## config.mk

```make
export PLATFORM = ihp-sg13g2
export DESIGN_NAME = fetch_unit
export DESIGN_NICKNAME = d
export VERILOG_FILES = /design/src/rtl/fetch_unit.sv
export SDC_FILE = /design/constraint.sdc
export NUM_CORES = 1
export LEC_CHECK = 0
export ABC_AREA = 0
export BUFFER_PORTS_ARGS = -buffer_cell sg13g2_buf_2
export CORE_MARGIN = 30
export CORE_UTILIZATION = 45
export DETAILED_ROUTE_END_ITERATION = 7
export GPL_ROUTABILITY_DRIVEN = 0
export GPL_TIMING_DRIVEN = 1
export PLACE_DENSITY_LB_ADDON = 0.12
export SYNTH_ARGS = -nofsm -noshare
export SYNTH_HDL_FRONTEND = slang
export SYNTH_SLANG_ARGS = --single-unit
```

## constraint.sdc

```tcl
create_clock -name clk -period 2.3 [get_ports clk]
set_input_delay 0.46 -clock clk [delete_from_list [all_inputs] [get_ports clk]]
set_output_delay 0.46 -clock clk [all_outputs]
set_load 0.005 [all_outputs]
```

## src/rtl/fetch_unit.sv

```systemverilog
// Instruction-fetch stage: round-robin arbitration over per-thread fetch requests,
// one outstanding valid/ready read to program memory, per-thread result registers.
module fetch_unit #(
    parameter int NUM_THREADS = 4,
    parameter int PC_WIDTH    = 8,
    parameter int INSTR_WIDTH = 16,
    parameter int CNT_WIDTH   = 16
) (
    input  logic                               clk,
    input  logic                               reset,
    input  logic [NUM_THREADS-1:0]             fetch_req,
    input  logic [NUM_THREADS*PC_WIDTH-1:0]    fetch_pc,
    output logic [NUM_THREADS-1:0]             fetch_done,
    output logic [NUM_THREADS*INSTR_WIDTH-1:0] fetch_instr,
    output logic                               mem_read_valid,
    output logic [PC_WIDTH-1:0]                mem_read_address,
    input  logic                               mem_read_ready,
    input  logic [INSTR_WIDTH-1:0]             mem_read_data,
    output logic                               busy,
    output logic [CNT_WIDTH-1:0]               fetch_count
);

    localparam int TID_W = (NUM_THREADS > 1) ? $clog2(NUM_THREADS) : 1;

    typedef enum logic [1:0] {
        IDLE    = 2'd0,
        REQUEST = 2'd1,
        RESPOND = 2'd2
    } state_t;

    state_t                           state, state_next;
    logic [TID_W-1:0]                 rr_ptr, rr_ptr_next;
    logic [TID_W-1:0]                 tid, tid_next;
    logic [NUM_THREADS-1:0]           done_next;
    logic [NUM_THREADS*INSTR_WIDTH-1:0] instr_next;
    logic                             valid_next;
    logic [PC_WIDTH-1:0]              addr_next;
    logic [CNT_WIDTH-1:0]             count_next;

    logic                             grant_found;
    logic [TID_W-1:0]                 grant_tid;
    logic [TID_W-1:0]                 scan_idx;

    // Scan starts at rr_ptr, so the thread served last is visited last.
    always_comb begin
        // NOTE: every variable written here gets a default first, so no path can infer a latch.
        grant_found = 1'b0;
        grant_tid   = '0;
        scan_idx    = '0;
        for (int i = 0; i < NUM_THREADS; i++) begin
            scan_idx = TID_W'((int'(rr_ptr) + i) % NUM_THREADS);
            if (!grant_found && fetch_req[scan_idx]) begin
                grant_found = 1'b1;
                grant_tid   = scan_idx;
            end
        end
    end

    always_comb begin
        state_next  = state;
        rr_ptr_next = rr_ptr;
        tid_next    = tid;
        done_next   = '0;
        instr_next  = fetch_instr;
        valid_next  = mem_read_valid;
        addr_next   = mem_read_address;
        count_next  = fetch_count;

        unique case (state)
            IDLE: begin
                if (grant_found) begin
                    tid_next   = grant_tid;
                    addr_next  = fetch_pc[int'(grant_tid)*PC_WIDTH +: PC_WIDTH];
                    valid_next = 1'b1;
                    state_next = REQUEST;
                end
            end
            REQUEST: begin
                // Address was latched at grant; later fetch_pc changes cannot disturb it.
                if (mem_read_ready) begin
                    instr_next[int'(tid)*INSTR_WIDTH +: INSTR_WIDTH] = mem_read_data;
                    valid_next      = 1'b0;
                    done_next[tid]  = 1'b1;
                    count_next      = fetch_count + CNT_WIDTH'(1);
                    rr_ptr_next     = TID_W'((int'(tid) + 1) % NUM_THREADS);
                    state_next      = RESPOND;
                end
            end
            RESPOND: state_next = IDLE;
            default: state_next = IDLE;
        endcase
    end

    always_ff @(posedge clk or posedge reset) begin
        if (reset) begin
            state            <= IDLE;
            rr_ptr           <= '0;
            tid              <= '0;
            fetch_done       <= '0;
            fetch_instr      <= '0;
            mem_read_valid   <= 1'b0;
            mem_read_address <= '0;
            fetch_count      <= '0;
        end else begin
            // NOTE: sequential state uses non-blocking assignments so all registers update together.
            state            <= state_next;
            rr_ptr           <= rr_ptr_next;
            tid              <= tid_next;
            fetch_done       <= done_next;
            fetch_instr      <= instr_next;
            mem_read_valid   <= valid_next;
            mem_read_address <= addr_next;
            fetch_count      <= count_next;
        end
    end

    assign busy = (state != IDLE);

endmodule

```

## ihp-sg13g2_excerpts/config.mk

```make
# Excerpt of ihp-sg13g2/config.mk
# A value set with ?= is a default, which the design's own settings replace.
export DONT_USE_CELLS += \
sg13g2_lgcp_1 \
sg13g2_sighold \
sg13g2_slgcp_1 \
sg13g2_dfrbp_2
export MIN_ROUTING_LAYER    ?= Metal2
export MAX_ROUTING_LAYER    ?= Metal5
```

## ihp-sg13g2_excerpts/tech.lef

```lef
# Excerpt of ihp-sg13g2/lef/sg13g2_tech.lef
LAYER Metal2
  TYPE ROUTING ;
  DIRECTION VERTICAL ;
  PITCH 0.48 ;
  WIDTH 0.20 ;
END Metal2
LAYER Metal3
  TYPE ROUTING ;
  DIRECTION HORIZONTAL ;
  PITCH 0.42 ;
  WIDTH 0.20 ;
END Metal3
LAYER Metal4
  TYPE ROUTING ;
  DIRECTION VERTICAL ;
  PITCH 0.48 ;
  WIDTH 0.20 ;
END Metal4
LAYER Metal5
  TYPE ROUTING ;
  DIRECTION HORIZONTAL ;
  PITCH 0.42 ;
  WIDTH 0.20 ;
END Metal5
# Excerpt of ihp-sg13g2/lef/sg13g2_stdcell.lef
SITE CoreSite
  CLASS CORE ;
  SIZE 0.48 BY 3.78 ;
END CoreSite
```

## ihp-sg13g2_excerpts/setRC.tcl

```tcl
# Excerpt of ihp-sg13g2/setRC.tcl
# Resistance in kohm and capacitance in pF, per um of wire. Final timing uses extracted values instead.
set_layer_rc -layer Metal2 -resistance 2.53519E-03 -capacitance 1.69121E-04
set_layer_rc -layer Metal3 -resistance 1.54329E-03 -capacitance 1.82832E-04
set_layer_rc -layer Metal4 -resistance 6.31424E-04 -capacitance 1.66454E-04
set_layer_rc -layer Metal5 -resistance 6.84051E-04 -capacitance 8.57431E-05
set_wire_rc -signal -resistance 2.07259E-03 -capacitance 1.73072E-04
set_wire_rc -clock -resistance 2.48603E-03 -capacitance 1.44812E-04
```

## ihp-sg13g2_excerpts/cells.lib

```liberty
/* Excerpt of the cell library that the flow read, with its values unchanged. It holds, for a
   selection of cell families, the type with the most instances after synthesis. Some cells of the
   worst setup path after layout are included. Delay tables are given for some arcs of that path,
   cut to the rows and columns near its slews and loads. Of an arc's conditions, only those that set
   its delay on the path are kept. Other cells, attributes and tables are omitted. */
/* ihp-sg13g2/lib/sg13g2_stdcell_typ_1p20V_25C.lib */
library (sg13g2_stdcell_typ_1p20V_25C) {
  delay_model : table_lookup;
  capacitive_load_unit (1,pf);
  leakage_power_unit : "1pW";
  time_unit : "1ns";
  voltage_unit : "1V";
  input_threshold_pct_fall : 50;
  input_threshold_pct_rise : 50;
  nom_temperature : 25;
  nom_voltage : 1.2;
  output_threshold_pct_fall : 50;
  output_threshold_pct_rise : 50;
  slew_lower_threshold_pct_fall : 20;
  slew_lower_threshold_pct_rise : 20;
  slew_upper_threshold_pct_fall : 80;
  slew_upper_threshold_pct_rise : 80;
  operating_conditions (sg13g2_stdcell_typ_1p20V_25C) {
    process : 1;
    temperature : 25;
    voltage : 1.2;
  }
  lu_table_template (TIMING_DELAY_7x7ds1) {
    variable_1 : input_net_transition;
    variable_2 : total_output_net_capacitance;
  }
  cell (sg13g2_dfrbpq_1) {
    area : 48.9888;
    cell_leakage_power : 510.516;
    pin (Q) {
      direction : "output";
      function : "IQ";
      timing () {
        related_pin : "CLK";
        timing_sense : non_unate;
        timing_type : rising_edge;
        cell_fall (TIMING_DELAY_7x7ds1) {
          index_1 ("0.0186, 0.0966");
          index_2 ("0.001, 0.0234");
          values ( \
            "0.154285, 0.209118", \
            "0.191894, 0.246853" \
          );
        }
      }
    }
    pin (CLK) {
      direction : "input";
      capacitance : 0.00276968;
      rise_capacitance : 0.00296935;
      fall_capacitance : 0.00253673;
    }
    pin (D) {
      direction : "input";
      capacitance : 0.00141962;
      rise_capacitance : 0.00140953;
      fall_capacitance : 0.00142972;
    }
    pin (RESET_B) {
      direction : "input";
      capacitance : 0.00508666;
      rise_capacitance : 0.00509659;
      fall_capacitance : 0.00507838;
    }
    ff (IQ,IQN) {
      clear : "RESET_B'";
      clocked_on : "CLK";
      next_state : "D";
    }
  }
  cell (sg13g2_inv_1) {
    area : 5.4432;
    cell_leakage_power : 63.0032;
    pin (Y) {
      direction : "output";
      function : "!(A)";
    }
    pin (A) {
      direction : "input";
      capacitance : 0.00286745;
      rise_capacitance : 0.0029192;
      fall_capacitance : 0.00281571;
    }
  }
  cell (sg13g2_mux2_1) {
    area : 18.144;
    cell_leakage_power : 246.339;
    pin (X) {
      direction : "output";
      function : "(!S*A0)+(S*A1)";
    }
    pin (A0) {
      direction : "input";
      capacitance : 0.00278055;
      rise_capacitance : 0.00282301;
      fall_capacitance : 0.00273808;
    }
    pin (A1) {
      direction : "input";
      capacitance : 0.00288461;
      rise_capacitance : 0.0029269;
      fall_capacitance : 0.00284232;
    }
    pin (S) {
      direction : "input";
      capacitance : 0.00505031;
      rise_capacitance : 0.00509659;
      fall_capacitance : 0.00500403;
    }
  }
  cell (sg13g2_nand3_1) {
    area : 9.072;
    pin (Y) {
      direction : "output";
      function : "!(A*B*C)";
      timing () {
        related_pin : "C";
        timing_sense : negative_unate;
        timing_type : combinational;
        cell_fall (TIMING_DELAY_7x7ds1) {
          index_1 ("0.0966, 0.174, 0.3294");
          index_2 ("0.001, 0.0234");
          values ( \
            "0.0828929, 0.223763", \
            "0.099889, 0.250183", \
            "0.123249, 0.295429" \
          );
        }
      }
    }
    pin (A) {
      direction : "input";
      capacitance : 0.00287977;
      rise_capacitance : 0.00291574;
      fall_capacitance : 0.0028438;
    }
    pin (B) {
      direction : "input";
      capacitance : 0.00300949;
      rise_capacitance : 0.00311491;
      fall_capacitance : 0.00290407;
    }
    pin (C) {
      direction : "input";
      capacitance : 0.00297917;
      rise_capacitance : 0.00310025;
      fall_capacitance : 0.00285809;
    }
  }
  cell (sg13g2_nand3b_1) {
    area : 12.7008;
    pin (Y) {
      direction : "output";
      function : "!(!A_N*B*C)";
      timing () {
        related_pin : "A_N";
        timing_sense : positive_unate;
        timing_type : combinational;
        cell_fall (TIMING_DELAY_7x7ds1) {
          index_1 ("0.0186, 0.0966, 0.174");
          index_2 ("0.039, 0.0648");
          values ( \
            "0.307378, 0.461502", \
            "0.339225, 0.493611", \
            "0.35891, 0.513288" \
          );
        }
      }
    }
    pin (A_N) {
      direction : "input";
      capacitance : 0.00222256;
      rise_capacitance : 0.00225252;
      fall_capacitance : 0.00219259;
    }
    pin (B) {
      direction : "input";
      capacitance : 0.00297309;
      rise_capacitance : 0.00307879;
      fall_capacitance : 0.00286738;
    }
    pin (C) {
      direction : "input";
      capacitance : 0.00298984;
      rise_capacitance : 0.00311115;
      fall_capacitance : 0.00286853;
    }
  }
  cell (sg13g2_nor2b_1) {
    area : 9.072;
    pin (Y) {
      direction : "output";
      function : "!(A+!B_N)";
      timing () {
        related_pin : "B_N";
        timing_sense : positive_unate;
        timing_type : combinational;
        cell_rise (TIMING_DELAY_7x7ds1) {
          index_1 ("0.174, 0.3294, 0.6408, 1.263");
          index_2 ("0.001, 0.0234, 0.039");
          values ( \
            "0.126989, 0.258726, 0.348764", \
            "0.15766, 0.290193, 0.380441", \
            "0.199678, 0.335331, 0.425212", \
            "0.257633, 0.399417, 0.489182" \
          );
        }
      }
    }
    pin (A) {
      direction : "input";
      capacitance : 0.00292348;
      rise_capacitance : 0.00299738;
      fall_capacitance : 0.00284958;
    }
    pin (B_N) {
      direction : "input";
      capacitance : 0.00226593;
      rise_capacitance : 0.00229613;
      fall_capacitance : 0.00223574;
    }
  }
  cell (sg13g2_nor4_1) {
    area : 10.8864;
    pin (Y) {
      direction : "output";
      function : "!(A+B+C+D)";
      timing () {
        related_pin : "B";
        timing_sense : negative_unate;
        timing_type : combinational;
        cell_rise (TIMING_DELAY_7x7ds1) {
          index_1 ("0.3294, 0.6408");
          index_2 ("0.001, 0.0234, 0.039");
          values ( \
            "0.176436, 0.465207, 0.650311", \
            "0.20601, 0.536736, 0.730395" \
          );
        }
      }
    }
    pin (A) {
      direction : "input";
      capacitance : 0.00298675;
      rise_capacitance : 0.0029524;
      fall_capacitance : 0.00302109;
    }
    pin (B) {
      direction : "input";
      capacitance : 0.003003;
      rise_capacitance : 0.00299387;
      fall_capacitance : 0.00301212;
    }
    pin (C) {
      direction : "input";
      capacitance : 0.00297233;
      rise_capacitance : 0.00298617;
      fall_capacitance : 0.00295848;
    }
    pin (D) {
      direction : "input";
      capacitance : 0.00283259;
      rise_capacitance : 0.00292446;
      fall_capacitance : 0.00274073;
    }
  }
  cell (sg13g2_o21ai_1) {
    area : 9.072;
    cell_leakage_power : 126.64;
    pin (Y) {
      direction : "output";
      function : "!((A1+A2)*B1)";
    }
    pin (A1) {
      direction : "input";
      capacitance : 0.00337155;
      rise_capacitance : 0.00346418;
      fall_capacitance : 0.00327892;
    }
    pin (A2) {
      direction : "input";
      capacitance : 0.0033406;
      rise_capacitance : 0.00352754;
      fall_capacitance : 0.00315366;
    }
    pin (B1) {
      direction : "input";
      capacitance : 0.00320963;
      rise_capacitance : 0.00329962;
      fall_capacitance : 0.00311964;
    }
  }
  cell (sg13g2_or3_1) {
    area : 12.7008;
    cell_leakage_power : 121.923;
    pin (X) {
      direction : "output";
      function : "(A+B+C)";
    }
    pin (A) {
      direction : "input";
      capacitance : 0.00259423;
      rise_capacitance : 0.00260481;
      fall_capacitance : 0.00258366;
    }
    pin (B) {
      direction : "input";
      capacitance : 0.00252763;
      rise_capacitance : 0.00256438;
      fall_capacitance : 0.00249088;
    }
    pin (C) {
      direction : "input";
      capacitance : 0.00240308;
      rise_capacitance : 0.00249939;
      fall_capacitance : 0.00230678;
    }
  }
  cell (sg13g2_xnor2_1) {
    area : 14.5152;
    pin (Y) {
      direction : "output";
      function : "!(A^B)";
      timing () {
        related_pin : "B";
        timing_sense : positive_unate;
        timing_type : combinational;
        when : "A";
        cell_fall (TIMING_DELAY_7x7ds1) {
          index_1 ("0.0186, 0.0966");
          index_2 ("0.001, 0.0234, 0.039");
          values ( \
            "0.0719399, 0.16319, 0.226812", \
            "0.103958, 0.197621, 0.261463" \
          );
        }
      }
    }
    pin (A) {
      direction : "input";
      capacitance : 0.00562179;
      rise_capacitance : 0.00565498;
      fall_capacitance : 0.0055886;
    }
    pin (B) {
      direction : "input";
      capacitance : 0.00508831;
      rise_capacitance : 0.00510961;
      fall_capacitance : 0.00506701;
    }
  }
}
```

Cells and area after synthesis, for the excerpt's cell types
Cells by type
  dfrbpq_1: count 99, area of all instances 4849.9 um^2
  mux2_1: count 65, area of all instances 1179.4 um^2
  inv_1: count 25, area of all instances 136.1 um^2
  or3_1: count 24, area of all instances 304.8 um^2
  o21ai_1: count 23, area of all instances 208.7 um^2
  xnor2_1: count 12, area of all instances 174.2 um^2
  nand3_1: count 6, area of all instances 54.4 um^2
  nand3b_1: count 2, area of all instances 25.4 um^2
  nor2b_1: count 2, area of all instances 18.1 um^2
  nor4_1: count 1, area of all instances 10.9 um^2
  types not in the excerpt (18): count 75, area of all instances 792.9 um^2
  total: count 334, area of all instances 7754.7 um^2

Cell delays on the worst setup path of the routed design
With extracted wires. A load is pins plus wire; the timer also models wire resistance, so a delay can differ from the table's value at that load.
Launch
  kind: reg-to-reg
  clock arrival at the launching flip-flop: 0.3281 ns
Arcs
  dfrbpq_1: pins CLK -> Q, edges rise -> fall, input wire delay 0.0000 ns, slew at the input 0.0354 ns, fanout 3, load 0.0106 pF, cell delay 0.1859 ns, arrival at the output 0.5141 ns
  nand3b_1: pins A_N -> Y, edges fall -> fall, input wire delay 0.0001 ns, slew at the input 0.0412 ns, fanout 7, load 0.0429 pF, cell delay 0.3394 ns, arrival at the output 0.8536 ns
  nor4_1: pins B -> Y, edges fall -> rise, input wire delay 0.0001 ns, slew at the input 0.3678 ns, fanout 3, load 0.0179 pF, cell delay 0.4016 ns, arrival at the output 1.2552 ns
  nor2b_1: pins B_N -> Y, edges rise -> rise, input wire delay 0.0003 ns, slew at the input 0.3637 ns, fanout 3, load 0.0151 pF, cell delay 0.2456 ns, arrival at the output 1.5012 ns
  nand3_1: pins C -> Y, edges rise -> fall, input wire delay 0.0001 ns, slew at the input 0.1427 ns, fanout 1, load 0.0057 pF, cell delay 0.1238 ns, arrival at the output 1.6252 ns
  xnor2_1: pins B -> Y, edges fall -> fall, input wire delay 0.0000 ns, slew at the input 0.0815 ns, fanout 1, load 0.0016 pF, cell delay 0.1004 ns, arrival at the output 1.7256 ns
At the end point
  data arrival time: 1.7256 ns
  data required time: 2.5142 ns
  path slack: 0.7886 ns

==> results.json <==
{
  "internal_power_w": 0.004738,
  "min_path_type": "reg -> reg",
  "drc": 0,
  "stdcell_count": 537,
  "cts_sinks": 99,
  "endpoint_kind": "flip-flop",
  "fin_nets": 581,
  "worst-setup-path-type": "reg -> reg",
  "start_kind": "flip-flop",
  "grt_max_degree": 17,
  "pin_count": 149,
  "setup_violations": 0,
  "switching_power_w": 0.001340,
  "grt_pass1_wl_um": 25250,
  "p_per_area_nw_per_um2": 626.3,
  "grt_pass1_vias": 3249,
  "die_height_um": 191.3,
  "clockBufferDepth": 2,
  "drv_fanout": 1,
  "finalCritPeriodShare": 0.6571,
  "layout-drive-gt1-share": 0.3259,
  "violations": "fanout limit",
  "synth_seq_cells": 99,
  "firstDrtPassIters": 4,
  "synth.distinct_cells": 28,
  "cts_resized": 0,
  "multi_input_area_um2": 2602,
  "dieArea_um2": 36590,
  "routed_wl_um": 17770,
  "ys.flop_type": "dfrbpq_1",
  "initial_utilization": 0.4622,
  "n_tap_cell": 0,
  "cts_buffers": 17,
  "hold_slack_ns": 0.2799,
  "syn_to_final_growth_pct": 25.18,
  "max_freq_mhz": 661.6,
  "maxSlewHeadroom": 0.8193,
  "yosysSeqAreaShare": 0.6254,
  "cts-root-buf": "buf_4",
  "fin_crit_ns": 1.511,
  "power_leakage_nw": 502.2,
  "hold_buffers": 0,
  "wl_per_cell_um": 33.09,
  "io_buffers": 148,
  "final_common_cell": "buf_2",
  "placementRows": 34,
  "final_cell_mix": "buf_2, dfrbpq_1, mux2_1",
  "n_antenna_cell": 0,
  "clk_latency_ns": 0.33,
  "path_clk_slew_ns": 0.04,
  "coreArea_um2": 16780,
  "synth_fp_nets": 389,
  "combPwrFrac": 0.249,
  "postRouteAntennaNets": 0,
  "ys_warn_count": 1,
  "cts_htree_levels": 4,
  "worstMarginPinSlew_ns": 0.4532,
  "maxCapViolCount": 0,
  "critical_path_arrival_ns": 1.73,
  "avgViaCountPerCell": 5.676,
  "grt_usage": 0.06424,
  "hold_violations": 0,
  "setup_tns_ns": 0,
  "dp_cells": 507,
  "total_power_w": 0.006079,
  "antenna_found_initial": 0,
  "required_ns": 2.51,
  "maxSlewViolCount": 0,
  "seq_area_um2": 4850,
  "first_iter_violations": 120,
  "worst-path-max-fanout": 7,
  "netlist_instances": 334,
  "pwr-share-clk": 0.161,
  "reg2reg_slack_ns": 0.79,
  "postCtsSetupBuffers": 0,
  "clock_skew_ns": 0.002946,
  "postLayoutCoreUtil": 0.5785,
  "p_sw_frac": 0.2205,
  "synth_area_um2": 7755,
  "overflow": 0,
  "rsz0062_at_grt": "false",
  "n_fill_cell": 897,
  "synth.avg_cell_area_um2": 23.22,
  "status": "finished, violations left",
  "via_count": 3048,
  "peakVddDrop_uv": 3465,
  "dp_hpwl_um": 14540,
  "seqPwrFrac": 0.590,
  "cts_tree": "built",
  "dieWidth_um": 191.3
}
power by group through the flow:
stage          Sequential (W)  Clock, W  Combinational (W)
2_1_floorplan         0.00357         0           0.000754
3_3_place_gp          0.00361         0            0.00153
3_5_place_dp          0.00362         0            0.00156
4_1_cts               0.00360   0.00100            0.00157
5_1_grt               0.00365   0.00106            0.00167
6_report              0.00359  0.000977            0.00152
stage by stage:
step | worst slack (ns) | instance area, um^2
2_1_floorplan | 0.7667 | 7757
3_3_place_gp | 0.5148 | 9244
3_5_place_dp | 0.4790 | 9244
4_1_cts | 0.7948 | 9707
5_1_grt | 0.6689 | 9707
6_report | 0.7886 | 9707
cells by family after synthesis:
| kind of cell | after synthesis | synth area share |
|---|---|---|
| DFF | 99 | 0.6254 |
| AOI/OAI and AO/OA | 44 | 0.05498 |
| xor gates and xnor gates | 17 | 0.03182 |
| and+or+nand+nor | 69 | 0.09663 |
| buffers and inverters | 40 | 0.03907 |
| muxes | 65 | 0.1521 |
synthesized netlist by cell type (all sizes together) (6+ instances only):
cell type,number,area (um^2)
dfrbpq,99,4850
mux2,65,1179
inv,25,136.1
or3,24,304.8
o21ai,23,208.7
buf,15,166.9
a21oi,14,127.0
xnor2,12,174.2
nand2,10,72.58
a21o,6,76.20
and2,6,54.43
nand3,6,54.43
worst max-delay path, stage by stage, from the launching register on:
cell and delay, ns:
dfrbpq_1 0.19, nand3b_1 0.34, nor4_1 0.40, nor2b_1 0.25, nand3_1 0.12, xnor2_1 0.10
worst paths after layout:
path / start / end / cells after the start
max in group asynchronous: reset / fetch_instr[3] / 5
min reg2reg: fetch_count[15] / fetch_count[15] / 1
min in group asynchronous: reset / fetch_instr[48] / 2
min: fetch_count[15] / fetch_count[15] / 1
max: state[1] / fetch_count[11] / 5
max reg2reg: state[1] / fetch_count[11] / 5
final cells by class:
class                      instances  share of cell area
clock buffer                      17             0.04037
clock inverter                    13            0.007290
inverter                          25             0.01421
multi-input combinational        195              0.2680
sequential                        99              0.4996
timing repair buffer             188              0.1705
routing by layer:
| layer | wire length [um] | vias to the layer above | part of all wire | global-route usage |
|---|---|---|---|---|
| Metal2 | 9561 | 1390 | 0.54 | 0.1589 |
| Metal3 | 8001 | 26 | 0.45 | 0.1030 |
| Metal4 | 205 | 0 | 0.012 | 0.0008529 |
| Metal1 | - | 1632 | - | - |
| Metal5 | 0 | - | 0 | 0 |
flip-flops by register name, summed over array words and instances (netlist names):
signal / flops
fetch_count: 16
fetch_done: 4
fetch_instr: 64
mem_read_address: 8
mem_read_valid: 1
rr_ptr: 2
state: 2
tid: 2
Note: power is estimated with default switching activity, not from simulation.
